==> src/rtl/ch_mux_seq_pkg.sv <==
// Package: ch_mux_seq_pkg
// Shared definitions for the channel sequencer slice.
//   state_t      - sequencer FSM states (IDLE / SEND)
//   DEF_*        - default WIDTH / NCH / SEL_W
//   slice_lo()   - low bit of channel k inside the packed din bus
package ch_mux_seq_pkg;

    typedef enum logic {
        ST_IDLE,
        ST_SEND
    } state_t;

    localparam int unsigned DEF_WIDTH = 16;
    localparam int unsigned DEF_NCH   = 8;
    localparam int unsigned DEF_SEL_W = 3;

    function automatic int unsigned slice_lo(input int unsigned k, input int unsigned w);
        return k * w;
    endfunction

endpackage

==> src/rtl/ch_mux_seq_bank.sv <==
// Module: ch_mux_bank
// NCH x WIDTH snapshot register bank with a load enable and an indexed read.
//   clock    in   system clock
//   reset    in   synchronous active-high reset, clears every snapshot
//   load     in   capture all NCH channels of din this edge
//   din      in   NCH*WIDTH packed channels
//   rd_idx   in   SEL_W+1 bit read index
//   rd_data  out  snapshot at rd_idx, 0 for rd_idx >= NCH
module ch_mux_bank
    import ch_mux_seq_pkg::*;
#(
    parameter int unsigned WIDTH = DEF_WIDTH,
    parameter int unsigned NCH   = DEF_NCH,
    parameter int unsigned SEL_W = DEF_SEL_W
) (
    input  logic                   clock,
    input  logic                   reset,
    input  logic                   load,
    input  logic [NCH*WIDTH-1:0]   din,
    input  logic [SEL_W:0]         rd_idx,
    output logic [WIDTH-1:0]       rd_data
);

    logic [WIDTH-1:0] snap [NCH];

    always_ff @(posedge clock) begin
        if (reset) begin
            for (int unsigned k = 0; k < NCH; k++) begin
                snap[k] <= '0;
            end
        end else if (load) begin
            for (int unsigned k = 0; k < NCH; k++) begin
                snap[k] <= din[slice_lo(k, WIDTH) +: WIDTH];
            end
        end
    end

    always_comb begin
        rd_data = '0;
        for (int unsigned k = 0; k < NCH; k++) begin
            if (rd_idx == (SEL_W+1)'(k)) begin
                rd_data = snap[k];
            end
        end
    end

endmodule

==> src/rtl/ch_mux_seq.sv <==
// Module: ch_mux_seq
// Snapshots NCH channels on a sample strobe and serialises the first nchan of
// them one per clock with a channel tag; a static mode keeps the legacy
// registered select mux.
//   clock, reset          clock and synchronous active-high reset
//   din                   NCH*WIDTH channels, channel k at din[k*WIDTH +: WIDTH]
//   strobe_in             one-cycle sample strobe
//   nchan                 active channel count, 0 or >NCH means NCH
//   mode_static, sel      1 = registered mux on sel, 0 = sequencer
//   clear_overrun         clears the sticky overrun flag
//   dout, dout_valid, dout_ch, dout_first, dout_last   registered output sample
//   busy                  burst in progress
//   overrun               sticky: strobe dropped during a burst
module ch_mux_seq
    import ch_mux_seq_pkg::*;
#(
    parameter int unsigned WIDTH = DEF_WIDTH,
    parameter int unsigned NCH   = DEF_NCH,
    parameter int unsigned SEL_W = DEF_SEL_W
) (
    input  logic                   clock,
    input  logic                   reset,
    input  logic [NCH*WIDTH-1:0]   din,
    input  logic                   strobe_in,
    input  logic [SEL_W:0]         nchan,
    input  logic                   mode_static,
    input  logic [SEL_W-1:0]       sel,
    input  logic                   clear_overrun,
    output logic [WIDTH-1:0]       dout,
    output logic                   dout_valid,
    output logic [SEL_W-1:0]       dout_ch,
    output logic                   dout_first,
    output logic                   dout_last,
    output logic                   busy,
    output logic                   overrun
);

    localparam logic [SEL_W:0] NCH_C = (SEL_W+1)'(NCH);
    localparam logic [SEL_W:0] ONE   = (SEL_W+1)'(1);

    state_t           state, state_nxt;
    logic [SEL_W:0]   idx, idx_nxt;
    logic [SEL_W:0]   n_lat, n_lat_nxt;
    logic [SEL_W:0]   n_eff;
    logic             load, start, emit, stat, ovr_set;
    logic [WIDTH-1:0] rd_data, static_data;

    logic [WIDTH-1:0] dout_n;
    logic             valid_n, first_n, last_n, busy_n;
    logic [SEL_W-1:0] ch_n;

    ch_mux_bank #(
        .WIDTH (WIDTH),
        .NCH   (NCH),
        .SEL_W (SEL_W)
    ) u_bank (
        .clock   (clock),
        .reset   (reset),
        .load    (load),
        .din     (din),
        .rd_idx  (idx),
        .rd_data (rd_data)
    );

    always_comb begin
        if (nchan == '0 || nchan > NCH_C) begin
            n_eff = NCH_C;
        end else begin
            n_eff = nchan;
        end
    end

    always_comb begin
        static_data = '0;
        for (int unsigned k = 0; k < NCH; k++) begin
            if (sel == SEL_W'(k)) begin
                static_data = din[slice_lo(k, WIDTH) +: WIDTH];
            end
        end
    end

    // Channel 0 is registered straight from din on the accepting edge (the bank
    // loads on the same edge), which gives the one-cycle strobe-to-ch0 latency;
    // later channels come from the bank, so din changes cannot reach them.
    always_comb begin
        start     = 1'b0;
        emit      = 1'b0;
        stat      = 1'b0;
        ovr_set   = 1'b0;
        load      = 1'b0;
        idx_nxt   = idx;
        n_lat_nxt = n_lat;
        dout_n    = '0;
        valid_n   = 1'b0;
        ch_n      = '0;
        first_n   = 1'b0;
        last_n    = 1'b0;
        busy_n    = 1'b0;

        case (state)
            ST_IDLE: begin
                stat  = mode_static;
                start = !mode_static && strobe_in;
            end
            ST_SEND: begin
                if (!dout_last) begin
                    emit    = 1'b1;
                    ovr_set = strobe_in;
                end else begin
                    start = !mode_static && strobe_in;
                    stat  = mode_static;
                end
            end
            default: ;
        endcase

        if (start) begin
            load      = 1'b1;
            n_lat_nxt = n_eff;
            idx_nxt   = ONE;
            dout_n    = din[WIDTH-1:0];
            valid_n   = 1'b1;
            first_n   = 1'b1;
            last_n    = (n_eff == ONE);
            busy_n    = 1'b1;
        end else if (emit) begin
            idx_nxt   = idx + 1'b1;
            dout_n    = rd_data;
            ch_n      = idx[SEL_W-1:0];
            valid_n   = 1'b1;
            last_n    = (idx == n_lat - 1'b1);
            busy_n    = 1'b1;
        end else if (stat) begin
            dout_n    = static_data;
            ch_n      = sel;
            valid_n   = strobe_in;
            first_n   = strobe_in;
            last_n    = strobe_in;
        end

        state_nxt = (start || emit) ? ST_SEND : ST_IDLE;
    end

    always_ff @(posedge clock) begin
        if (reset) begin
            state      <= ST_IDLE;
            idx        <= '0;
            n_lat      <= '0;
            dout       <= '0;
            dout_valid <= 1'b0;
            dout_ch    <= '0;
            dout_first <= 1'b0;
            dout_last  <= 1'b0;
            busy       <= 1'b0;
            overrun    <= 1'b0;
        end else begin
            state      <= state_nxt;
            idx        <= idx_nxt;
            n_lat      <= n_lat_nxt;
            dout       <= dout_n;
            dout_valid <= valid_n;
            dout_ch    <= ch_n;
            dout_first <= first_n;
            dout_last  <= last_n;
            busy       <= busy_n;
            if (ovr_set) begin
                overrun <= 1'b1;
            end else if (clear_overrun) begin
                overrun <= 1'b0;
            end
        end
    end

endmodule

==> config.mk <==
export PLATFORM = ihp-sg13g2
export DESIGN_NAME = ch_mux_seq
export DESIGN_NICKNAME = d
export VERILOG_FILES = /design/src/rtl/ch_mux_seq_pkg.sv /design/src/rtl/ch_mux_seq_bank.sv /design/src/rtl/ch_mux_seq.sv
export SDC_FILE = /design/constraint.sdc
export NUM_CORES = 1
export LEC_CHECK = 0
export BUFFER_PORTS_ARGS = -buffer_cell sg13g2_buf_2
export CAP_MARGIN = 20
export CELL_PAD_IN_SITES_DETAIL_PLACEMENT = 1
export CELL_PAD_IN_SITES_GLOBAL_PLACEMENT = 1
export CORE_MARGIN = 20
export CORE_UTILIZATION = 42
export CTS_BUF_LIST = sg13g2_buf_4
export CTS_CLUSTER_DIAMETER = 200
export DETAILED_ROUTE_END_ITERATION = 7
export MAX_ROUTING_LAYER = Metal4
export PLACE_DENSITY_LB_ADDON = 0.2
export SLEW_MARGIN = 0
export SYNTH_ARGS = -nofsm -noshare
export SYNTH_HDL_FRONTEND = slang
export SYNTH_SLANG_ARGS = --single-unit
==> constraint.sdc <==
create_clock -name clock -period 0.9 [get_ports clock]
set_input_delay 0.045 -clock clock [delete_from_list [all_inputs] [get_ports clock]]
set_output_delay 0.045 -clock clock [all_outputs]
set_load 0.01 [all_outputs]
# --- Yosys cells after proc, flatten, opt, wreduce, memory -nomap -nowiden ---
# Memory sizes are Yosys's and may differ from the RTL's.
# Cells that the tools add are included.
word_totals:
  regBits: 33
  latchBits: 0
  ramBits: 128
  romBits: 0
  inputBits: 140
  out_inout_bits: 24
  wordCells: 108
  memories: 1
classes:
  addsub: 2
  n_mul: 0
  div_mod_pow: 0
  order_cmp: 1
  eq_ne: 16
  shift: 0
  muxes: 58
  bitwise: 9
  reduce_logical: 10
mem_list:
  columns: ["memory", "words", "width", "read_ports", "rd_ports_with_merged_regs", "wr", "line_no", "rtl"]
  rows:
  - ["u_bank.snap", 8, 16, 8, 0, 8, "ch_mux_seq_bank.sv:24", "logic [WIDTH-1:0] snap [NCH];"]
op_table:
  columns: ["operator", "count"]
  rows:
  - ["$mux 16", 27]
  - ["$mux 1", 26]
  - ["$eq 4x3->1 const B", 4]
  - ["$eq 3x3->1 const B", 4]
  - ["$eq 4x1->1 const B", 2]
  - ["$eq 4x2->1 const B", 2]
  - ["$logic_not 4->1", 2]
  - ["$or 1x1->1", 8]
  - ["$eq 3x2->1 const B", 2]
  - ["$mux 3", 2]
  - ["$add 4x1->4 const B", 1]
  - ["$eq 4x4->1", 1]
  - ["$gt 4x4->1 const B", 1]
  - ["$mux 4", 1]
  - ["$pmux 1 s2", 2]
  - ["$reduce_bool 2->1", 2]
  - ["$sub 4x1->4 const B", 1]
  - ["$eq 3x1->1 const B", 1]
  - ["$logic_not 3->1", 1]
  - ["$logic_or 1x1->1", 2]
  - ["$reduce_or 2->1", 1]
  - ["$logic_and 1x1->1", 1]
  - ["$logic_not 1->1", 1]
  - ["$not 1->1", 1]

# --- Logic depth before layout (Yosys ltp) ---
# Gate-level depths: netlist (run 1).
depth:
  depth_word: 12
  mapped_depth: 8
  ltp_nobuf: 5

# --- Modules after synthesis ---
# Synthesis (run 1) repeated with hierarchy kept, for this count alone.
hier_totals:
  cells_unflattened: 1036
  area_unflattened_um2: 16590.6
by_module_without_submodules:
  columns: ["module", "n_inst", "cells_each", "area_each_um2", "seq_area_each_um2"]
  rows:
  - ["ch_mux_bank", 1, 713, 11988.6, 6270.6]
  - ["ch_mux_seq", 1, 323, 4602.0, 1567.6]

# --- Worst setup path after synthesis (run 1) ---
# OpenSTA, ideal clock, no wires.
synth_timing:
  path_type: "register -> register"
  from: "reg idx[1]"
  to: "reg dout[1]"
  setup_ns: 0.122
  t_arrival_ns: 0.851
  t_required_ns: 0.778
  slack_ns: -0.073
  path_stages_with_launch: 7
  period_less_slack_ns: 0.973
  cell_sequence: "dfrbpq_1 buf_2 buf_4 mux4_1 mux2_2 a22oi_1 o21ai_1"
synth_between:
  elab_chain_len: 11
synth_lines:
  columns: ["element", "line_no", "rtl"]
  rows:
  - ["start: declaration", "ch_mux_seq.sv:42", "logic [SEL_W:0] idx, idx_nxt;"]
  - ["start signal: assignment", "ch_mux_seq.sv:158", "idx <= idx_nxt;"]
  - ["$logic_not 4->1", "ch_mux_seq_bank.sv:41", "if (rd_idx == (SEL_W+1)'(k)) begin"]
  - ["$mux 16 (7 in a row)", "ch_mux_seq_bank.sv:41", null]
  - ["$mux 16 (*)", "ch_mux_seq_bank.sv:41", null]
  - ["$mux 16 (*)", "ch_mux_seq.sv:126", "end else if (emit) begin"]
  - ["$mux 16 (*)", "ch_mux_seq.sv:117", "if (start) begin"]
  - ["end signal: assignment", "ch_mux_seq.sv:160", "dout <= dout_n;"]
  - ["end: declaration", "ch_mux_seq.sv:29", "output logic [WIDTH-1:0] dout,"]
# Mark *: on every way between the ends. The rest lies on a longest branch, timed or not.
# A chain may end at the register's enable or synchronous reset.

# --- Worst setup path after layout (run 1) ---
layout_timing:
  from: "reg dout_last"
  to: "reg dout[11]"
layout_between:
  elab_chain_len: 5
layout_lines:
  columns: ["element", "line_no", "rtl"]
  rows:
  - ["start: declaration", "ch_mux_seq.sv:33", "output logic dout_last,"]
  - ["start signal: assignment", "ch_mux_seq.sv:164", "dout_last <= last_n;"]
  - ["$mux 1", "ch_mux_seq.sv:106", "if (!dout_last) begin"]
  - ["$pmux 1 s2", "ch_mux_seq.sv:100", "case (state)"]
  - ["$mux 16", "ch_mux_seq.sv:133", "end else if (stat) begin"]
  - ["$mux 16", "ch_mux_seq.sv:126", null]
  - ["$mux 16 (*)", "ch_mux_seq.sv:117", null]
# Marked as above.

==> impl_metrics.toml, run 1 <==
[route]
finalWirelength_um = 75100
via_per_inst = 6.88
drtPass1Iterations = 5
routedWlPerCell_um = 43.8
drc_errors = 0
vias = 11800
drt_iter0_markers = 1094
drtAntennaViolNets = 0

[outcome]
violations = "fanout limit, setup timing"
status = "complete, but fails checks"

[placement]
place_congestion = 0.657
place_ws_ns = -0.306
io_buffers = 163
dp.cells = 1476
placed_area_um2 = 20600
place_hpwl_um = 42800

[sta]
skew_ns = 0.0214
setup_tns_ns = -25.68
finalCriticalPeriod_ns = 1.27
hold_viol = 0
fin_crit_sh_pct = 141
relSlewSlack_pct = 88.2
maxSlewViolCount = 0
setup_violations = 155
max_freq_mhz = 787
layout_setup_ws_ns = -0.371
rsz0062_at_grt = "true"
tightest_slew_ns = 0.297
drv_fanout = 1

[cells_and_area]
drive_gt1_share_pct = 46.7
fillers = 2330
finalNonFillerCells = 1714
nNetsFinal = 1855
area_delta_synth_final_pct = 67.5
diodes = 0
utilization_pct = 71.5
final_area_um2 = 28000

[clock_tree]
h-tree-depth = 5
clk_latency_ns = 0.42
clock_sink_count = 160
clk_path_buf_depth = 3
clock-root-buffer = "buf_4"
cts_tree = "done"
cts.reportedPaths.clkPinSlew_ns = 0.04
cts_buffers = 49

[synthesis]
synth.largest_area_cell = "dfrbpq_1"
synth_most_common_cell = "nand2_1"
synth.top_cell.area_share_pct = 46.9
synthTopCellsByArea = "dfrbpq_1 47%, nand2_1 12%, a21oi_1 9.2%"
syn_area_per_cell_um2 = 16.4
synth-seq-cells = 160
synthDistinctLibCells = 34
ys_seq_area_share_pct = 46.9
synthFlopType = "dfrbpq_1"
yosysWarnings = 1
synthCells = 1020
netlist_area_um2 = 16700
synth_common_cells = "273 x nand2_1, 170 x a21oi_1, 160 x dfrbpq_1"

[pwr]
p_leak_nw = 778
power_density_nw_per_um2 = 645
peakVddDrop_mv = 11.3

[global_routing]
grt_usage_pct = 20.5
grt_pass1_wl_um = 94600
grt_max_degree = 17
grt_overflow_total = 0
grt_pass1_vias = 11300
antenna_found_initial = 0

[setup_path]
crit_type = "reg -> reg"
r2r_slack_ns = -0.37
start_kind = "flop"
required_ns = 1.18
timing.critical_path.arrival_ns = 1.55
path_max_fanout = 7
cp-end-kind = "flop"

[floorplan]
initial_core_util_pct = 42.7
die_h_um = 239
num_tap_cells = 0
die_w_um = 239
coreArea_um2 = 39200
dieArea_um2 = 57300
row_count = 52
io_pins = 164

[min_path]
min_path_type = "in -> reg"

[job]
drv_cap = 0
## timing repair
item / 4_1_cts / 5_1_grt
pin swaps: 147 / 152
hold buffers: 135 / 0
setup buffers: 32 / 30
hold endpoints to repair: 155 / 0
setup endpoints to repair: 154 / 159
resized for setup: 389 / 199
## power by group
part	internal [mW]	switching [mW]	total (mW)
clock	2.00	2.23	4.23
combinational	1.86	1.75	3.61
sequential	10.0	0.195	10.2
total	13.9	4.17	18.1
## layout make-up
class                   instances  area, um^2  area share [%]
tie cells                     160        1160            4.15
flip-flops and latches        160        7850            28.0
inverters                      10        59.9           0.214
clock buffers                  49         711            2.54
clock inverters                 1        5.44          0.0195
multi-input cells             755        9110            32.6
repair buffers                579        9080            32.5
## cells by family after synthesis
| logic type | count (synthesis) | share of synthesized area (%) |
|---|---|---|
| buf+inv | 104 | 8.59 |
| simple gates | 405 | 19.5 |
| mux | 52 | 7.23 |
| flops | 160 | 46.9 |
| compound gates | 292 | 17.2 |
| other cells | 1 | 0.0435 |
| xor+xnor | 6 | 0.521 |
## path summary, 6_finish.rpt
path / startpoint / end / depth (start not counted)
worst max register to register: dout_last / dout[11] / 8
worst min register to register: u_bank.snap[1][42] / u_bank.snap[1][42] / 2
worst min-delay path: mode_static / dout_ch[2] / 4
worst max-delay path: dout_last / dout[11] / 8
## flip-flops by register name (all words and copies together) (netlist names), 3 cells and up
name and cells:
dout 16, dout_ch 3, idx 4, n_lat 4
u_bank.snap 128
## metal layers
metal,global-route usage (%),vias to the layer above,wire [um]
Metal5,-,-,0
Metal4,1.38,0,7390
Metal3,22.1,957,30400
Metal2,37.5,5905,37300
Metal1,-,4930,-
## layout by cell type (no fill, tap or decap), types with 3 or more instances in the layout
cell | netlist | final
mux4_1 | 13 | 13
inv_1 | 10 | 10
nand3b_1 | 8 | 8
mux2_1 | 36 | 35
nor2b_1 | 12 | 9
buf_16 | 1 | 59
dfrbpq_1 | 160 | 155
nand2b_2 | 2 | 3
a22oi_1 | 54 | 54
dlygate4sd3_1 | 0 | 135
a21oi_1 | 170 | 38
and3_1 | 4 | 3
buf_1 | 21 | 106
nand2_1 | 273 | 43
nand3_1 | 26 | 26
nor2b_2 | 7 | 10
o21ai_1 | 44 | 44
nor2_1 | 23 | 17
a21oi_2 | 0 | 132
xor2_1 | 5 | 5
buf_4 | 20 | 60
a221oi_1 | 24 | 24
dfrbpq_2 | 0 | 5
buf_8 | 29 | 58
and2_1 | 13 | 13
nand2_2 | 1 | 231
mux2_2 | 3 | 4
buf_2 | 23 | 210
tiehi | 1 | 160
nor3_2 | 2 | 13
nand2b_1 | 8 | 7
nor3_1 | 16 | 5
nor2_2 | 6 | 12
## worst max-delay path: stages (launching register included)
cell and delay, ns:
dfrbpq_2 0.20, nand2b_2 0.09, buf_8 0.08, buf_1 0.09, nand3_1 0.18, buf_8 0.16, nor2_1 0.10, o21ai_1 0.16
nand3_1 0.10
## metrics by stage
| step | hold slack (ns) | total power [mW] |
|---|---|---|
| finish | 0.0768 | 18.1 |
| detailed placement | 0.230 | 12.3 |
| CTS | 0.0118 | 17.2 |
| global placement | 0.224 | 12.3 |
| global route | 0.0350 | 18.4 |
| floorplan | 0.151 | 11.3 |
Power figures use the tool's default switching activity.
==> inputs of run 2 (changes only) <==
--- a/config.mk
+++ b/config.mk
@@ -10,7 +10,7 @@
 export CELL_PAD_IN_SITES_DETAIL_PLACEMENT = 1
 export CELL_PAD_IN_SITES_GLOBAL_PLACEMENT = 1
 export CORE_MARGIN = 20
-export CORE_UTILIZATION = 42
+export CORE_UTILIZATION = 50
 export CTS_BUF_LIST = sg13g2_buf_4
 export CTS_CLUSTER_DIAMETER = 200
 export DETAILED_ROUTE_END_ITERATION = 7
==> constraint.sdc (replaced) <==
create_clock -name clock -period 1.5 [get_ports clock]
set_input_delay 0.075 -clock clock [delete_from_list [all_inputs] [get_ports clock]]
set_output_delay 0.075 -clock clock [all_outputs]
set_load 0.01 [all_outputs]
==> impl_metrics.toml, run 2 (same netlist as run 1, synthesis figures left out) <==
[floorplan]
initial_core_util_pct = 51.6
num_tap_cells = 0
row_count = 47
die_h_um = 223
dieArea_um2 = 49600
io_pins = 164
coreArea_um2 = 32400
die_w_um = 223

[sta]
setup_violations = 0
rsz0062_at_grt = "false"
maxSlewViolCount = 0
layout_setup_ws_ns = 0.0418
finalCriticalPeriod_ns = 1.46
max_freq_mhz = 686
drv_fanout = 1
skew_ns = 0.0160
hold_ws_ns = 0.0923
fin_crit_sh_pct = 97.2
relSlewSlack_pct = 87.5
tightest_slew_ns = 0.313
setup_tns_ns = 0
hold_viol = 0

[route]
drtPass1Iterations = 5
routedWlPerCell_um = 38.2
drc_errors = 0
wl_metal4_um = 5360
drt_iter0_markers = 846
wl_metal2_um = 30600
finalWirelength_um = 60400
vias = 10400
wl_metal3_um = 24500
drtAntennaViolNets = 0
via_per_inst = 6.60

[cells_and_area]
utilization_pct = 68.8
final_common_cell = "nand2_1"
fillers = 2124
reg_top3 = "u_bank.snap x128, dout x16"
top_register = "u_bank.snap"
diodes = 0
drive_gt1_share_pct = 17.1
largest_reg_flops = 128
nNetsFinal = 1724
area_delta_synth_final_pct = 33.4
layout_common_cells = "273 x nand2_1, 180 x buf_2, 170 x a21oi_1"

[setup_path]
start_kind = "flop"
path_max_fanout = 8
r2r_slack_ns = 0.04
crit_buf_inv = 2
reg2reg_to = "dout[13]"
r2r_cells = 7
crit_type = "reg -> reg"
required_ns = 1.73
timing.critical_path.arrival_ns = 1.69
path_cells = "buf_8 > buf_1 > and3_1 > a22oi_1 > nor2_1 > nor3_1 > o21ai_1"
cp_top_family = "simple AND/OR/NAND/NOR gates"
cp_slowest_cell = "dfrbpq_1"
max_stage_delay_ns = 0.29
r2r_start = "idx[2]"
cp-end-kind = "flop"

[min_path]
min_path_type = "in -> reg"
min_from = "sel[0]"
holdPathEnd = "dout[1]"
holdPathStages = 4

[global_routing]
grt_usage_pct = 22.2
antenna_found_initial = 0
grt_overflow_total = 0
grt_pass1_vias = 10600
grt_max_degree = 17
grt_pass1_wl_um = 87200

[placement]
place_hpwl_um = 39800
io_buffers = 163
place_congestion = 0.672
place_ws_ns = 0.127

[clock_tree]
clock_sink_count = 160
h-tree-depth = 5
clock-root-buffer = "buf_4"
clk_latency_ns = 0.41
clk_path_buf_depth = 3
cts_buffers = 49
cts.reportedPaths.clkPinSlew_ns = 0.05
cts_tree = "done"

[pwr]
power_density_nw_per_um2 = 446
p_leak_nw = 598
peakVddDrop_mv = 7.20

[job]
drv_cap = 0

[outcome]
violations = "fanout limit"
status = "complete, but fails checks"
## run 2: what timing repair did
| action | 4_1_cts | 5_1_grt |
|---|---|---|
| setup endpoints to repair | 0 | 3 |
| hold endpoints to repair | 156 | 0 |
| setup buffers | 0 | 3 |
| resized for setup | 0 | 3 |
| hold buffers | 137 | 0 |
## run 2: final cells by class
class	count	area (um^2)	area share (%)
Clock buffer	49	711	3.19
Inverter	10	54.4	0.244
Multi-Input combinational cell	755	7430	33.4
Sequential cell	160	7840	35.2
Tie cell	160	1160	5.21
Timing Repair Buffer	448	5090	22.8
## run 2: power by group
part	internal, mW	switching (mW)
logic	0.623	0.755
clock network	1.20	1.26
registers	6.01	0.0875
## run 2: per-layer routing
| layer | up-vias | part of all wire, % | track usage, % |
|---|---|---|---|
| Metal1 | 4668 | - | - |
| Metal2 | 5115 | 51 | 41.8 |
| Metal3 | 658 | 41 | 23.0 |
| Metal4 | 0 | 8.9 | 1.74 |
| Metal5 | - | 0 | - |
## run 2: stage by stage
stage	instances	area [um^2]	total power, mW
final	1582	22300	9.93
after global routing	1582	22300	10.2
after CTS	1579	22200	9.69
after detailed placement	1393	19300	7.21
after global placement	1393	19300	7.18
after floorplan	1179	17900	6.78
## run 2: worst max path at each step
stage           start                 end  slack, ns  depth (start not counted)
4_1_cts        idx[1]            dout[13]       0.10                          7
2_1_floorplan  idx[1]             dout[1]       0.53                          6
6_report       idx[2]            dout[13]       0.04                          7
5_1_grt          busy  u_bank.snap[1][12]      0.005                          6
3_5_place_dp   idx[1]            dout[13]       0.13                          7
3_3_place_gp   idx[1]            dout[13]       0.20                          7
## run 2: worst reg2reg max path, delay by kind of cell (launching register included)
kind	cells	stage delay, ns
flops	1	0.29
buf+inv	2	0.35
simple gates	3	0.41
compound gates	2	0.24
